## src/rtl/mips_program_loader.sv

```systemverilog
// Streams instruction words into instruction memory, screens each opcode,
// and holds the MIPS core in reset until a program ends cleanly in HALT.
module mips_program_loader #(
   parameter int MIPS_DATA_WIDTH        = 32,
   parameter int MIPS_MEMORY_ADDR_WIDTH = 8
) (
   input  logic                              clk,
   input  logic                              rst_n,
   input  logic                              start,
   input  logic                              in_valid,
   output logic                              in_ready,
   input  logic [MIPS_DATA_WIDTH-1:0]        in_data,
   output logic                              mem_we,
   output logic [MIPS_MEMORY_ADDR_WIDTH-1:0] mem_addr,
   output logic [MIPS_DATA_WIDTH-1:0]        mem_wdata,
   output logic                              core_rst_n,
   output logic                              done,
   output logic                              error,
   output logic [MIPS_MEMORY_ADDR_WIDTH:0]   word_count
);

   localparam int AW = MIPS_MEMORY_ADDR_WIDTH;

   typedef enum logic [1:0] {
      IDLE,
      LOAD,
      DONE,
      ERROR
   } state_t;

   state_t        state;
   state_t        state_nxt;
   logic [AW-1:0] addr_q;
   logic          we_q;
   logic          accept;
   logic          legal;
   logic          halt;
   logic          last;

   function automatic logic is_legal(input logic [5:0] op,
                                     input logic [5:0] fn);
      logic ok;
      ok = 1'b0;
      case (op)
         6'h00: begin
            case (fn)
               6'h00, 6'h02, 6'h08, 6'h20, 6'h21, 6'h22,
               6'h23, 6'h24, 6'h25, 6'h27, 6'h2a, 6'h2b,
               6'h3f:   ok = 1'b1;
               default: ok = 1'b0;
            endcase
         end
         6'h02, 6'h03, 6'h04, 6'h05, 6'h08, 6'h09,
         6'h0a, 6'h0b, 6'h0c, 6'h0d, 6'h0f, 6'h23,
         6'h24, 6'h25, 6'h28, 6'h29, 6'h2b, 6'h30,
         6'h38:   ok = 1'b1;
         default: ok = 1'b0;
      endcase
      return ok;
   endfunction

   assign accept = (state == LOAD) && in_valid;
   assign legal  = is_legal(in_data[31:26], in_data[5:0]);
   assign halt   = (in_data[31:26] == 6'h00) && (in_data[5:0] == 6'h3f);
   assign last   = &addr_q;

   always_comb begin
      state_nxt = state;
      unique case (state)
         IDLE, DONE, ERROR: begin
            if (start)
               state_nxt = LOAD;
         end
         LOAD: begin
            if (accept) begin
               if (!legal || (!halt && last))
                  state_nxt = ERROR;
               else if (halt)
                  state_nxt = DONE;
            end
         end
      endcase
   end

   always_ff @(posedge clk) begin
      if (!rst_n)
         state <= IDLE;
      else
         state <= state_nxt;
   end

   always_ff @(posedge clk) begin
      if (!rst_n) begin
         we_q       <= 1'b0;
         addr_q     <= '0;
         mem_addr   <= '0;
         mem_wdata  <= '0;
         word_count <= '0;
         done       <= 1'b0;
         error      <= 1'b0;
      end else begin
         we_q  <= 1'b0;
         done  <= (state_nxt == DONE);
         error <= (state_nxt == ERROR);
         if ((state != LOAD) && start) begin
            addr_q     <= '0;
            word_count <= '0;
         end
         if (accept && legal) begin
            we_q       <= 1'b1;
            mem_addr   <= addr_q;
            mem_wdata  <= in_data;
            addr_q     <= addr_q + 1'b1;
            word_count <= word_count + 1'b1;
         end
      end
   end

   // A reset arriving in the write cycle must kill that write at once.
   assign mem_we     = we_q & rst_n;
   assign in_ready   = (state == LOAD);
   assign core_rst_n = (state == DONE);

endmodule

```

## config.mk

```make
export PLATFORM = asap7
export DESIGN_NAME = mips_program_loader
export DESIGN_NICKNAME = d
export VERILOG_FILES = /design/src/rtl/mips_program_loader.sv
export SDC_FILE = /design/constraint.sdc
export NUM_CORES = 1
export LEC_CHECK = 0
export ABC_CLOCK_PERIOD_IN_PS = 560
export BUFFER_PORTS_ARGS = -buffer_cell BUFx2_ASAP7_75t_R
export CAP_MARGIN = 0
export CORE_MARGIN = 2.5
export CORE_UTILIZATION = 58
export CORNER = TC
export CTS_CLUSTER_DIAMETER = 50
export DETAILED_ROUTE_END_ITERATION = 7
export PLACE_DENSITY = 0.87
export SETUP_SLACK_MARGIN = 5.0
export SYNTH_ARGS = -nofsm -noshare
export SYNTH_HDL_FRONTEND = slang
export SYNTH_SLANG_ARGS = --single-unit
```

## constraint.sdc

```tcl
# times in ps, capacitances in fF
create_clock -name clk -period 560 [get_ports clk]
set_input_delay 56 -clock clk [delete_from_list [all_inputs] [get_ports clk]]
set_output_delay 56 -clock clk [all_outputs]
set_load 5 [all_outputs]
```

## asap7_excerpts/config.mk

```make
# Excerpt of asap7/config.mk
# A value set with ?= is a default, which the design's own settings replace.
export DONT_USE_CELLS          = *x1p*_ASAP7* *xp*_ASAP7*
export DONT_USE_CELLS          += SDF* ICG*
export IO_PLACER_H             ?= M4
export IO_PLACER_V             ?= M5
export PLACE_DENSITY ?= 0.60
export MIN_ROUTING_LAYER       ?= M2
export MIN_CLK_ROUTING_LAYER   ?= M4
export MAX_ROUTING_LAYER       ?= M7
```

## asap7_excerpts/tech.lef

```lef
# Excerpt of asap7/lef/asap7_tech_1x_201209.lef
LAYER M1
  TYPE ROUTING ;
  DIRECTION VERTICAL ;
  PITCH 0.036 ;
  WIDTH 0.018 ;
END M1
LAYER M2
  TYPE ROUTING ;
  DIRECTION HORIZONTAL ;
  WIDTH 0.018 ;
  PITCH 0.045 0.036 ;
END M2
LAYER M3
  TYPE ROUTING ;
  DIRECTION VERTICAL ;
  PITCH 0.036 ;
  WIDTH 0.018 ;
END M3
LAYER M4
  TYPE ROUTING ;
  DIRECTION HORIZONTAL ;
  PITCH 0.048 ;
  WIDTH 0.024 ;
END M4
LAYER M5
  TYPE ROUTING ;
  DIRECTION VERTICAL ;
  PITCH 0.048 ;
  WIDTH 0.024 ;
END M5
LAYER M6
  TYPE ROUTING ;
  DIRECTION HORIZONTAL ;
  PITCH 0.064 ;
  WIDTH 0.032 ;
END M6
LAYER M7
  TYPE ROUTING ;
  DIRECTION VERTICAL ;
  PITCH 0.064 ;
  WIDTH 0.032 ;
  TYPE ROUTING ;
  DIRECTION VERTICAL ;
END M7
# Excerpt of asap7/lef/asap7sc7p5t_28_R_1x_220121a.lef
SITE asap7sc7p5t
  CLASS CORE ;
  SIZE 0.054 BY 0.270 ;
END asap7sc7p5t
```

## asap7_excerpts/setRC.tcl

```tcl
# Excerpt of asap7/setRC.tcl
# kohm/um and fF/um, for estimates until the routed wires are extracted.
set_layer_rc -layer M2 -resistance 4.62311E-02 -capacitance 1.84542E-01
set_layer_rc -layer M3 -resistance 3.63251E-02 -capacitance 1.53955E-01
set_layer_rc -layer M4 -resistance 2.03083E-02 -capacitance 1.89434E-01
set_layer_rc -layer M5 -resistance 1.93005E-02 -capacitance 1.71593E-01
set_layer_rc -layer M6 -resistance 1.18619E-02 -capacitance 1.76146E-01
set_layer_rc -layer M7 -resistance 1.25311E-02 -capacitance 1.47030E-01
set_wire_rc -signal -resistance 3.23151E-02 -capacitance 1.73323E-01
set_wire_rc -clock -resistance 5.13971E-02 -capacitance 1.44549E-01
```

## asap7_excerpts/cells.lib

```liberty
/* Parts of the Liberty data used for synthesis and timing (excerpt, values as in the source). It
   holds, for a selection of cell families, the type with the most instances after synthesis of run
   1. It also covers part of the worst setup path after synthesis of run 1. Delay tables are given
   for some arcs of that path, cut to the rows and columns near its slews and loads. Of an arc's
   conditions, only those that set its delay on the path are kept. All files have the units and
   conditions of the first. Everything else is left out. */
/* asap7/lib/NLDM/asap7sc7p5t_AO_RVT_TT_nldm_211120.lib.gz */
library (asap7sc7p5t_AO_RVT_TT_nldm_211120) {
  delay_model : table_lookup;
  capacitive_load_unit (1,ff);
  leakage_power_unit : "1pW";
  time_unit : "1ps";
  voltage_unit : "1V";
  input_threshold_pct_fall : 50;
  input_threshold_pct_rise : 50;
  nom_temperature : 25;
  nom_voltage : 0.7;
  output_threshold_pct_fall : 50;
  output_threshold_pct_rise : 50;
  slew_lower_threshold_pct_fall : 10;
  slew_lower_threshold_pct_rise : 10;
  slew_upper_threshold_pct_fall : 90;
  slew_upper_threshold_pct_rise : 90;
  operating_conditions (PVT_0P7V_25C) {
    process : 1;
    temperature : 25;
    voltage : 0.7;
  }
  lu_table_template (delay_template_7x7_x1) {
    variable_1 : input_net_transition;
    variable_2 : total_output_net_capacitance;
  }
  cell (AO21x1_ASAP7_75t_R) {
    area : 0.08748;
    pin (Y) {
      direction : output;
      function : "(A1 * A2) + (B)";
      timing () {
        related_pin : "B";
        timing_sense : positive_unate;
        timing_type : combinational;
        when : "(!A1 * A2)";
        cell_rise (delay_template_7x7_x1) {
          index_1 ("10, 20");
          index_2 ("0.72, 1.44, 2.88");
          values ( \
            "15.5146, 18.6053, 24.4576", \
            "18.483, 21.5831, 27.4473" \
          );
        }
      }
    }
    pin (A1) {
      direction : input;
      capacitance : 0.556025;
      rise_capacitance : 0.556025;
      fall_capacitance : 0.547479;
    }
    pin (A2) {
      direction : input;
      capacitance : 0.57002;
      rise_capacitance : 0.57002;
      fall_capacitance : 0.56961;
    }
    pin (B) {
      direction : input;
      capacitance : 0.570737;
      rise_capacitance : 0.56451;
      fall_capacitance : 0.570737;
    }
  }
  cell (AO221x1_ASAP7_75t_R) {
    area : 0.1458;
    pin (Y) {
      direction : output;
      function : "(A1 * A2) + (B1 * B2) + (C)";
      timing () {
        related_pin : "B2";
        timing_sense : positive_unate;
        timing_type : combinational;
        when : "(A1 * !A2 * B1 * !C)";
        cell_rise (delay_template_7x7_x1) {
          index_1 ("5, 10");
          index_2 ("0.72, 1.44, 2.88");
          values ( \
            "22.9492, 26.6994, 33.1593", \
            "24.0313, 27.7765, 34.2354" \
          );
        }
      }
    }
    pin (A1) {
      direction : input;
      capacitance : 0.47191;
      rise_capacitance : 0.464921;
      fall_capacitance : 0.47191;
    }
    pin (A2) {
      direction : input;
      capacitance : 0.437606;
      rise_capacitance : 0.435392;
      fall_capacitance : 0.437606;
    }
    pin (B1) {
      direction : input;
      capacitance : 0.517836;
      rise_capacitance : 0.517645;
      fall_capacitance : 0.517836;
    }
    pin (B2) {
      direction : input;
      capacitance : 0.484954;
      rise_capacitance : 0.484954;
      fall_capacitance : 0.479405;
    }
    pin (C) {
      direction : input;
      capacitance : 0.481658;
      rise_capacitance : 0.475252;
      fall_capacitance : 0.481658;
    }
  }
  cell (AO221x2_ASAP7_75t_R) {
    area : 0.16038;
    pin (Y) {
      direction : output;
      function : "(A1 * A2) + (B1 * B2) + (C)";
      timing () {
        related_pin : "B2";
        timing_sense : positive_unate;
        timing_type : combinational;
        when : "(A1 * !A2 * B1 * !C)";
        cell_rise (delay_template_7x7_x1) {
          index_1 ("10, 20");
          index_2 ("1.44, 2.88");
          values ( \
            "29.165, 33.4181", \
            "31.3372, 35.5726" \
          );
        }
      }
    }
    pin (A1) {
      direction : input;
      capacitance : 0.47135;
      rise_capacitance : 0.464397;
      fall_capacitance : 0.47135;
    }
    pin (A2) {
      direction : input;
      capacitance : 0.437134;
      rise_capacitance : 0.435145;
      fall_capacitance : 0.437134;
    }
    pin (B1) {
      direction : input;
      capacitance : 0.517559;
      rise_capacitance : 0.51737;
      fall_capacitance : 0.517559;
    }
    pin (B2) {
      direction : input;
      capacitance : 0.484716;
      rise_capacitance : 0.484716;
      fall_capacitance : 0.479205;
    }
    pin (C) {
      direction : input;
      capacitance : 0.481283;
      rise_capacitance : 0.474707;
      fall_capacitance : 0.481283;
    }
  }
}
/* asap7/lib/NLDM/asap7sc7p5t_INVBUF_RVT_TT_nldm_220122.lib.gz */
library (asap7sc7p5t_INVBUF_RVT_TT_nldm_211120) {
  lu_table_template (delay_template_7x7_x1) {
    variable_1 : input_net_transition;
    variable_2 : total_output_net_capacitance;
  }
  cell (BUFx3_ASAP7_75t_R) {
    area : 0.08748;
    pin (Y) {
      direction : output;
      function : "A";
      timing () {
        related_pin : "A";
        timing_sense : positive_unate;
        timing_type : combinational;
        cell_rise (delay_template_7x7_x1) {
          index_1 ("20, 40");
          index_2 ("2.88, 5.76");
          values ( \
            "22.7706, 26.961", \
            "28.069, 32.3295" \
          );
        }
      }
    }
    pin (A) {
      direction : input;
      capacitance : 0.62959;
      rise_capacitance : 0.62959;
      fall_capacitance : 0.629566;
    }
  }
  cell (INVx1_ASAP7_75t_R) {
    area : 0.04374;
    leakage_power () {
      value : 51.1588;
    }
    pin (Y) {
      direction : output;
      function : "!A";
    }
    pin (A) {
      direction : input;
      capacitance : 0.619928;
      rise_capacitance : 0.619928;
      fall_capacitance : 0.619647;
    }
  }
}
/* asap7/lib/NLDM/asap7sc7p5t_OA_RVT_TT_nldm_211120.lib.gz */
library (asap7sc7p5t_OA_RVT_TT_nldm_211120) {
  lu_table_template (delay_template_7x7_x1) {
    variable_1 : input_net_transition;
    variable_2 : total_output_net_capacitance;
  }
  cell (OA21x2_ASAP7_75t_R) {
    area : 0.10206;
    leakage_power () {
      value : 177.822;
    }
    pin (Y) {
      direction : output;
      function : "(A1 * B) + (A2 * B)";
      timing () {
        related_pin : "A1";
        timing_sense : positive_unate;
        timing_type : combinational;
        cell_rise (delay_template_7x7_x1) {
          index_1 ("10, 20");
          index_2 ("1.44, 2.88");
          values ( \
            "22.5516, 26.2269", \
            "25.8528, 29.4723" \
          );
        }
      }
    }
    pin (A1) {
      direction : input;
      capacitance : 0.554684;
      rise_capacitance : 0.547145;
      fall_capacitance : 0.554684;
    }
    pin (A2) {
      direction : input;
      capacitance : 0.584891;
      rise_capacitance : 0.583924;
      fall_capacitance : 0.584891;
    }
    pin (B) {
      direction : input;
      capacitance : 0.572654;
      rise_capacitance : 0.572654;
      fall_capacitance : 0.565111;
    }
  }
}
/* asap7/lib/NLDM/asap7sc7p5t_SEQ_RVT_TT_nldm_220123.lib */
library (asap7sc7p5t_SEQ_RVT_TT_nldm_220123) {
  cell (DFFHQNx1_ASAP7_75t_R) {
    area : 0.2916;
    leakage_power () {
      value : 229.737;
    }
    pin (QN) {
      direction : output;
      function : "IQN";
    }
    pin (CLK) {
      direction : input;
      capacitance : 0.474736;
      rise_capacitance : 0.474467;
      fall_capacitance : 0.474736;
    }
    pin (D) {
      direction : input;
      capacitance : 0.558822;
      rise_capacitance : 0.558822;
      fall_capacitance : 0.555706;
    }
    ff (IQN,IQNN) {
      clocked_on : "CLK";
      next_state : "!D";
    }
  }
}
/* asap7/lib/NLDM/asap7sc7p5t_SIMPLE_RVT_TT_nldm_211120.lib.gz */
library (asap7sc7p5t_SIMPLE_RVT_TT_nldm_211120) {
  lu_table_template (delay_template_7x7_x1) {
    variable_1 : input_net_transition;
    variable_2 : total_output_net_capacitance;
  }
  cell (AND3x1_ASAP7_75t_R) {
    area : 0.08748;
    pin (Y) {
      direction : output;
      function : "(A * B * C)";
      timing () {
        related_pin : "B";
        timing_sense : positive_unate;
        timing_type : combinational;
        cell_rise (delay_template_7x7_x1) {
          index_1 ("10, 20, 40");
          index_2 ("0.72, 1.44");
          values ( \
            "24.1001, 27.8392", \
            "26.3619, 30.0796", \
            "30.2558, 34.1009" \
          );
        }
      }
    }
    pin (A) {
      direction : input;
      capacitance : 0.589755;
      rise_capacitance : 0.589102;
      fall_capacitance : 0.589755;
    }
    pin (B) {
      direction : input;
      capacitance : 0.553015;
      rise_capacitance : 0.553015;
      fall_capacitance : 0.541101;
    }
    pin (C) {
      direction : input;
      capacitance : 0.55229;
      rise_capacitance : 0.55229;
      fall_capacitance : 0.539277;
    }
  }
  cell (AND4x1_ASAP7_75t_R) {
    area : 0.10206;
    pin (Y) {
      direction : output;
      function : "(A * B * C * D)";
      timing () {
        related_pin : "D";
        timing_sense : positive_unate;
        timing_type : combinational;
        cell_rise (delay_template_7x7_x1) {
          index_1 ("5, 10");
          index_2 ("0.72, 1.44, 2.88");
          values ( \
            "29.5886, 33.749, 40.7354", \
            "30.4969, 34.6569, 41.6379" \
          );
        }
      }
    }
    pin (A) {
      direction : input;
      capacitance : 0.59462;
      rise_capacitance : 0.593463;
      fall_capacitance : 0.59462;
    }
    pin (B) {
      direction : input;
      capacitance : 0.552521;
      rise_capacitance : 0.552521;
      fall_capacitance : 0.541169;
    }
    pin (C) {
      direction : input;
      capacitance : 0.549304;
      rise_capacitance : 0.549304;
      fall_capacitance : 0.53609;
    }
    pin (D) {
      direction : input;
      capacitance : 0.567779;
      rise_capacitance : 0.567779;
      fall_capacitance : 0.554802;
    }
  }
}
```

## Use of the excerpt's cells after synthesis of run 1

Instances and area:

| library cell | count | area (um2) |
|---|---|---|
| INVx1 | 74 | 3.237 |
| OA21x2 | 72 | 7.348 |
| DFFHQNx1 | 62 | 18.079 |
| AND3x1 | 40 | 3.499 |
| AND4x1 | 16 | 1.633 |
| AO21x1 | 13 | 1.137 |
| AO221x1 | 3 | 0.437 |
| BUFx3 | 3 | 0.262 |
| AO221x2 | 1 | 0.160 |
| types not in the excerpt (17) | 99 | 10.293 |
| all cells | 383 | 46.087 |

## Cell delays on the worst setup path before layout of run 1

OpenSTA, ideal clock, no wires.

- Kind: input port to flip-flop
- Input arrival: 56.0 ps

Arc by arc:

| library cell | pins | edge in and out | input slew (ps) | fanout | output load (fF) | arc delay (ps) |
|---|---|---|---|---|---|---|
| AND4x1 | D->Y | rise->rise | 0.0 | 2 | 1.12 | 31.0 |
| AO21x1 | B->Y | rise->rise | 18.1 | 1 | 0.48 | 16.9 |
| AO221x1 | B2->Y | rise->rise | 9.0 | 2 | 1.32 | 26.9 |
| AO221x2 | B2->Y | rise->rise | 18.6 | 5 | 2.77 | 34.9 |
| BUFx3 | A->Y | rise->rise | 21.0 | 10 | 5.59 | 27.0 |
| BUFx3 | A->Y | rise->rise | 20.6 | 10 | 5.53 | 26.8 |
| AND3x1 | B->Y | rise->rise | 20.5 | 1 | 0.55 | 25.6 |
| OA21x2 | A1->Y | rise->rise | 11.6 | 1 | 0.56 | 20.8 |

- Arrival time: 265.9 ps
- Data required time: 542.0 ps
- Path slack: 276.1 ps

==> results of run 1 <==
==> routing by layer <==
| metal | wire, um | part of all wire, % |
|---|---|---|
| M5 | 61 | 5.7 |
| M2 | 390 | 37 |
| M3 | 474 | 44 |
| M4 | 141 | 13 |
| M7 | 0 | 0 |
| M6 | 0 | 0 |
==> cells in the mapped netlist, types with 2 or more instances <==
| library cell | n |
|---|---|
| AND2x2 | 11 |
| AND3x1 | 40 |
| AND4x1 | 16 |
| AND5x1 | 4 |
| AO211x2 | 6 |
| AO21x1 | 13 |
| AO221x1 | 3 |
| AO22x2 | 2 |
| AO32x1 | 2 |
| AOI21x1 | 5 |
| BUFx2 | 22 |
| BUFx3 | 3 |
| DFFHQNx1 | 62 |
| INVx1 | 74 |
| NAND2x1 | 5 |
| NOR2x1 | 11 |
| OA211x2 | 8 |
| OA21x2 | 72 |
| OR3x1 | 15 |
| OR4x1 | 3 |
==> sequential cells by signal, indices dropped and copies added (netlist names) <==
| signal | flops |
|---|---|
| error | 1 |
| mem_addr | 8 |
| done | 1 |
| mem_wdata | 32 |
| word_count | 9 |
| state | 2 |
| addr_q | 8 |
| we_q | 1 |
==> worst paths after layout <==
check | startpoint | end | depth (start not counted)
worst max-delay path | in_data[1] | word_count[4] | 7
worst max register to register | state[0] | word_count[7] | 7
worst min-delay path | in_data[16] | mem_wdata[16] | 3
worst min register to register | mem_addr[3] | mem_addr[3] | 2
==> worst min-delay path, cell delays in order <==
cell and delay (ps):
BUFx2 15, AND3x1 13, OA21x2 22
==> kinds of logic (layout without fill, tap and decap cells) <==
group / count (synthesis) / count (layout)
AOI/OAI and AO/OA: 115 / 115
and+or+nand+nor: 106 / 106
buffers and inverters: 100 / 182
DFF: 62 / 62
==> layout make-up <==
| class | instances | area, um^2 |
|---|---|---|
| Multi-Input combinational cell | 221 | 22.8 |
| Inverter | 74 | 3.24 |
| Tap cell | 64 | 1.87 |
| Fill cell | 433 | 21.9 |
| Timing Repair Buffer | 92 | 6.75 |
| Clock buffer | 16 | 1.92 |
| Sequential cell | 62 | 18.1 |
==> report_power, final <==
group / total, mW / leakage [nW] / internal (mW) / switching (mW)
combinational: 0.0371 / 38.2 / 0.0133 / 0.0238
sequential: 0.135 / 13.6 / 0.133 / 0.00100
clock: 0.106 / 2.42 / 0.0599 / 0.0466
==> results.yml, run 1 <==
routing:
  vias: 3640
  wl_per_cell_um: 2.02
  routed_wirelength_um: 1070
  via_per_inst: 6.88
  drtIter0Drc: 47
  final_antenna_net_count: 0
  drc: 0
  first_pass_iters: 3
hold_path:
  hp-class: "input port to flop"
sta:
  hold_viol: 0
  period_share_pct: 59.9
  hold_ws_ps: 26.5
  finalSetupTns_ps: 0
  layout_setup_ws_ps: 225
  setup_violations: 0
  max_clock_freq_mhz: 2980
  worst_pin_slew_ps: 217
  layout_min_cycle_time_ps: 335
  slew_headroom_pct: 32.1
  grt_setup_unrepaired: "no"
  slew_violations: 0
  clock_skew_ps: 5.96
synth:
  synth_top_cell_area_share_pct: 39.2
  yosys_warnings: 1
  syn-num-nets: 419
  avgSynthCellArea_um2: 0.120
  synth_comb_area_leader: "compound AO/OA/AOI/OAI gates"
  ys_async_sr_fraction_pct: 0
  synth_area_um2: 46.1
  yosysTopAreaCell: "DFFHQNx1"
  synthXorXnorAreaFrac_pct: 0
  synth_compound_area_share_pct: 28.3
  synth-seq-cells: 62
  synth_fa_ha_area_share_pct: 0
  synth_cell_types: 26
  postSynthCellCount: 383
  synthSimpleGateAreaFrac_pct: 21.1
  yosysSeqAreaShare_pct: 39.2
  synth.area.top_cells: "DFFHQNx1 39%, OA21x2 16%, AND3x1 7.6%"
  ys.flop_type: "DFFHQNx1"
placement:
  place.gp.congestion: 0.538
  dpl_cell_area_um2: 52.7
  pre_cts_slack_ps: 173
  port_buffers: 89
  dp.cells: 513
  place_hpwl_um: 797
clocking:
  cts_made_buffers: 9
  root_buffer: "BUFx2"
  clkSinkCount: 62
  hold_buffers: 0
  cts_tree: "done"
  cts_resized: 0
  clk_latency_ps: 62
  htreeDepth: 3
  cts_setup_buffers: 0
  cts.clk_slew.worst_paths_ps: 32
  clock_path_buffers: 2
critical_path:
  max_stage_delay_ps: 108
  path_max_fanout: 59
  crit_buf_inv: 1
  cpLargestDelayFamily: "compound AO/OA/AOI/OAI gates"
  crit_arrival_ps: 383
  crit_chain: "BUFx2 -> AND4x1 -> AO21x1 -> AO221x1 -> AO221x2 -> AND5x1 -> AO211x2"
  r2r_slack_ps: 231
  worstSetupPathType: "input port to flop"
  cp-end-kind: "flop"
  slowest_stage: "AO221x2"
  required_ps: 607
  cp-start-kind: "input port"
power_and_ir_drop:
  powerDensity_mw_per_mm2: 5090
  peakVddDrop_uv: 1960
  power.leakage_nw: 54.3
  power.total_mw: 0.278
floorplan:
  die_area_um2: 194
  io_pins: 90
  dieHeight_um: 13.9
  start_util_pct: 60.2
  rows: 32
  die_w_um: 13.9
  core_um2: 76.5
finish:
  area_growth_pct: 18.5
  final_cell_area_um2: 54.6
  nets: 496
  drive_gt1_share_pct: 44.9
  layout_common_cells: "99 x BUFx2, 74 x INVx1, 72 x OA21x2"
  mostFrequentLayoutCell: "BUFx2"
  antenna_cells: 0
  fin_util_pct: 71.4
  stdcell_count: 529
global_route:
  gr-usage-m3_pct: 12.3
  grt_pass1_wl_um: 1690
  m4_usage_pct: 4.01
  grt_util_m2_pct: 13.5
  busiest_layer: "M2"
  first_global_vias: 3421
  overflow: 0
  grt_usage_pct: 6.66
  grt_max_degree: 60
run:
  drv_cap: 0
status:
  status: "completed"
Power figures use the tool's default switching activity.
==> run 2: changes to the inputs <==
ABC_AREA = 1   (was not set)
ABC_CLOCK_PERIOD_IN_PS = 292   (was 560)
CORE_UTILIZATION = 50   (was 58)
PLACE_DENSITY = 0.79   (was 0.87)
clock period = 292 ps   (was 560 ps; I/O delays follow)
==> run 2 against run 1 <==
Compared with the run above:
- sequential share of layout area is 4.4 points lower
- sequential power is 96% higher
- first-iteration DRC count is 30% lower
- largest cell class unchanged
==> results.yml, run 2 <==
finish:
  area_growth_pct: 23.8
  largest_reg_flops: 32
  nets: 591
  stdcell_count: 631
  drive_gt1_share_pct: 31.8
  layout_common_cells: "139 x BUFx2, 79 x INVx1, 75 x NOR2x1"
  top_regs: "mem_wdata x32, word_count x9"
  fill_cells: 544
  top_register: "mem_wdata"
  antenna_cells: 0
  mostFrequentLayoutCell: "BUFx2"
clocking:
  cts_setup_buffers: 0
  cts_resized: 0
  cts.clk_slew.worst_paths_ps: 32
  clock_path_buffers: 2
  clk_latency_ps: 62
  cts_made_buffers: 9
  root_buffer: "BUFx2"
  hold_buffers: 33
  clkSinkCount: 62
  cts_tree: "done"
  htreeDepth: 3
power_and_ir_drop:
  peakVddDrop_uv: 3830
  power.leakage_nw: 56.9
  powerDensity_mw_per_mm2: 8980
sta:
  slew_headroom_pct: 66.0
  layout_min_cycle_time_ps: 271
  hold_ws_ps: 3.31
  clock_skew_ps: 5.45
  setup_violations: 0
  slew_violations: 0
  max_clock_freq_mhz: 3690
  layout_setup_ws_ps: 21.1
  hold_viol: 0
  period_share_pct: 92.8
  grt_setup_unrepaired: "no"
  worst_pin_slew_ps: 109
  finalSetupTns_ps: 0
hold_path:
  hp-class: "input port to flop"
placement:
  port_buffers: 89
  place.gp.congestion: 0.521
  pre_cts_slack_ps: 17.1
  place_hpwl_um: 798
  dp.cells: 575
synth:
  ys.flop_type: "DFFHQNx1"
  syn-num-nets: 461
  synth_common_cells: "80 x INVx1, 75 x NOR2x1, 62 x DFFHQNx1, 56 x NAND2x1, 34 x AO21x1"
  ys_async_sr_fraction_pct: 0
  yosysTopAreaCell: "DFFHQNx1"
  synth.area.top_cells: "DFFHQNx1 36%, NOR2x1 13%, NAND2x1 9.6%"
  yosys_warnings: 1
  yosysMostFrequentCell: "INVx1"
  postSynthCellCount: 425
  synth_top_cell_area_share_pct: 35.5
  synth_cell_types: 23
  synth-seq-cells: 62
  synth_area_um2: 50.9
  yosysSeqAreaShare_pct: 35.5
  avgSynthCellArea_um2: 0.120
global_route:
  grt_usage_pct: 5.55
  first_global_vias: 3512
  grt_pass1_wl_um: 1650
  overflow: 0
  grt_max_degree: 47
floorplan:
  dieHeight_um: 15.1
  die_w_um: 15.1
  rows: 36
  die_area_um2: 228
  io_pins: 90
  core_um2: 97.6
  start_util_pct: 52.1
critical_path:
  crit_arrival_ps: 318
  required_ps: 340
  cp-end-kind: "flop"
  path_max_fanout: 37
  cp-start-kind: "flop"
  worstSetupPathType: "flop to flop"
routing:
  vias: 3599
  drc: 0
  final_antenna_net_count: 0
  first_pass_iters: 4
  via_per_inst: 5.70
  drtIter0Drc: 33
  wl_per_cell_um: 1.66
  routed_wirelength_um: 1050
status:
  status: "completed"
run:
  drv_cap: 0
[run 2: logic make-up after synthesis]
family / share of synthesized area (%)
DFF: 35.5
and+or+nand+nor: 36.5
buffers and inverters: 12.2
xor gates and xnor gates: 1.26
AOI/OAI and AO/OA: 14.5
[run 2: final cells by class]
class / count / area (um^2) / area share [%]
well taps: 72 / 2.10 / 3.33
flip-flops and latches: 62 / 18.1 / 28.7
inverters: 81 / 3.57 / 5.67
repair buffers: 141 / 10.7 / 17.0
clock buffers: 15 / 1.94 / 3.08
multi-input cells: 260 / 26.6 / 42.2
[run 2: final timing paths]
| check | start | endpoint | slack (ps) | cells after the start |
|---|---|---|---|---|
| hold / removal | in_data[6] | mem_wdata[6] | 3 | 4 |
| setup / recovery | state[1] | mem_addr[3] | 21 | 8 |
| setup reg to reg | state[1] | mem_addr[3] | 21 | 8 |
| hold reg to reg | addr_q[7] | mem_addr[7] | 62 | 2 |
[run 2: routing by layer]
layer  vias to the layer above  track usage (%)  wire length, um
M7                           -                0                0
M6                           0                0                0
M5                           0             2.79               82
M4                          71             2.71              101
M3                         162             11.2              500
M2                        1811             10.3              360
M1                        1555                -                -
[run 2: worst max-delay path, stage by stage (launching register included)]
cell and delay [ps]:
DFFHQNx1 61, INVx1 21, NOR2x2 15, NAND2x1 16, INVx1 20, OAI21x1 20, BUFx10 37, NAND2x1 22
AND3x1 27
[run 2: through the flow]
stage | util [%] | power (mW) | area (um^2)
6_report | 64.5 | 0.566 | 63.0
5_1_grt | 64.5 | 0.581 | 63.0
4_1_cts | 63.9 | 0.568 | 62.4
3_5_place_dp | 59.5 | 0.360 | 58.1
3_3_place_gp | 59.5 | 0.359 | 58.1
2_1_floorplan | - | 0.337 | 50.9
[run 2: power by group]
group | switching [mW] | internal (mW) | total [mW]
clock network | 0.0890 | 0.120 | 0.209
logic | 0.0554 | 0.0365 | 0.0920
registers | 0.00503 | 0.260 | 0.265
total | 0.149 | 0.417 | 0.566
==> run 3: changes to the inputs <==
PLACE_DENSITY = not set   (was 0.79)
PLACE_DENSITY_LB_ADDON = 0.15   (was not set)
==> run 3 against run 2 <==
Compared with the run above:
- via count decreased by 0.28%
- hold slack improved by 2.6 ps
- clock-buffer cell count unchanged
- largest cell class unchanged
- sequential share of layout area about the same
- clock skew increased by 0.15 ps
- design area about the same
==> results.yml, run 3 (same netlist as run 2, synthesis figures left out) <==
global_route:
  first_global_vias: 3517
  grt_pass1_wl_um: 1640
  grt_max_degree: 47
  grt_usage_pct: 5.46
  overflow: 0
finish:
  fill_cells: 577
  multi_input_area_um2: 26.6
  fin_util_pct: 64.6
  seq_area_um2: 18.1
  antenna_cells: 0
  area_growth_pct: 23.9
  mostFrequentLayoutCell: "BUFx2"
  drive_gt1_share_pct: 32.7
  nets: 597
  largest_reg_flops: 32
  top_regs: "mem_wdata x32, word_count x9"
  top_register: "mem_wdata"
  layout_common_cells: "149 x BUFx2, 79 x INVx1, 75 x NOR2x1"
routing:
  drc: 0
  vias: 3589
  via_per_inst: 5.63
  wl_per_cell_um: 1.59
  drtIter0Drc: 46
  final_antenna_net_count: 0
  routed_wirelength_um: 1010
  first_pass_iters: 4
power_and_ir_drop:
  switching_share_pct: 27.9
  powerDensity_mw_per_mm2: 8540
  peakVddDrop_uv: 3640
  power_frac_comb_pct: 17.2
  power.leakage_nw: 56.3
  intPower_mw: 0.388
  p_clk_share_pct: 33.5
  seq_power_share_pct: 49.3
  switchingPower_mw: 0.150
clocking:
  cts.clk_slew.worst_paths_ps: 29
  htreeDepth: 3
  clock_path_buffers: 2
  clkSinkCount: 62
  clk_latency_ps: 62
  cts_made_buffers: 9
  root_buffer: "BUFx2"
  cts_tree: "done"
  cts_setup_buffers: 0
sta:
  slew_headroom_pct: 69.9
  setup_violations: 0
  period_share_pct: 91.7
  slew_violations: 0
  grt_setup_unrepaired: "no"
  layout_min_cycle_time_ps: 268
  finalSetupTns_ps: 0
  clock_skew_ps: 5.60
  worst_pin_slew_ps: 96.3
  max_clock_freq_mhz: 3730
  hold_viol: 0
hold_path:
  hp-class: "input port to flop"
  whs_path_depth: 4
placement:
  place_hpwl_um: 775
  port_buffers: 89
  place.gp.congestion: 0.526
floorplan:
  rows: 36
  dieHeight_um: 15.1
  io_pins: 90
  die_area_um2: 228
  core_um2: 97.6
  die_w_um: 15.1
  start_util_pct: 52.1
critical_path:
  r2r-end: "mem_wdata[17]"
  reg2reg_depth: 8
  worstSetupEndpoint: "mem_wdata[17]"
  required_ps: 342
  cp-end-kind: "flop"
  cp-start-kind: "flop"
  r2r_slack_ps: 24
  crit_arrival_ps: 318
  reg2reg_from: "state[1]"
  path_max_fanout: 37
  critPathLaunch: "state[1]"
  worstSetupPathType: "flop to flop"
run:
  drv_cap: 0
status:
  status: "completed"
-- run 3: changes by cell type in the layout (fill, tap and decap cells not counted) --
cell and change:
BUFx10 -1, BUFx2 +10, BUFx24 -1, BUFx3 -3
BUFx6f +1, INVx3 +1
-- run 3: critical path, cell delays in order, from the launching register on --
cell and delay [ps]:
DFFHQNx1 59, INVx1 20, NOR2x2 15, NAND2x1 16, INVx1 20, OAI21x1 20
BUFx6f 36, AO21x1 40, NOR2x1 10
-- run 3: layout make-up --
| cell class | count | share of cell area [%] |
|---|---|---|
| Clock inverter | 1 | 0.116 |
| Multi-Input combinational cell | 260 | 42.2 |
| Clock buffer | 15 | 2.50 |
| Timing Repair Buffer | 147 | 17.5 |
| Sequential cell | 62 | 28.7 |
| Inverter | 81 | 5.66 |
| Tap cell | 72 | 3.33 |
-- run 3: per-stage QoR --
| stage | hold slack (ps) | worst slack (ps) | power (mW) | instance area [um^2] | instances |
|---|---|---|---|---|---|
| 2_1_floorplan | 37.8 | 20.4 | 0.337 | 50.9 | 425 |
| 3_3_place_gp | 55.7 | 16.4 | 0.359 | 57.8 | 572 |
| 3_5_place_dp | 56.0 | 13.6 | 0.359 | 57.8 | 572 |
| 4_1_cts | 0.0774 | 29.5 | 0.541 | 62.6 | 632 |
| 5_1_grt | 0.470 | 11.3 | 0.555 | 63.1 | 638 |
| 6_report | 5.88 | 24.2 | 0.538 | 63.1 | 638 |
-- run 3: layer usage --
layer / global-route usage [%] / wire length (um) / up-vias
M4: 2.59 / 93 / 70
M6: 0 / 0 / 0
M3: 10.6 / 482 / 147
M7: 0 / 0 / -
M1: - / - / 1568
M5: 2.99 / 73 / 0
M2: 10.6 / 365 / 1804
-- run 3: what timing repair did --
| item | CTS | global route |
|---|---|---|
| hold buffers | 44 | 6 |
| resized for setup | 0 | 0 |
| endpoints found under the hold margin | 26 | 6 |
-- run 3: worst min path at each step --
stage / slack (ps) / end / startpoint
floorplan: 38 / mem_wdata[10] / in_data[10]
global placement: 56 / mem_wdata[7] / in_data[7]
detailed placement: 56 / mem_wdata[10] / in_data[10]
CTS: 0.08 / mem_wdata[2] / in_data[2]
global route: 0.5 / mem_wdata[0] / in_data[0]
finish: 6 / mem_wdata[0] / in_data[0]
-- run 3: power groups by stage --
stage                     Clock (mW)  Sequential [mW]  Combinational (mW)
after floorplan                    0            0.276              0.0617
after global routing           0.191            0.266              0.0981
after global placement             0            0.276              0.0821
after CTS                      0.184            0.265              0.0926
final                          0.180            0.265              0.0927
after detailed placement           0            0.276              0.0826
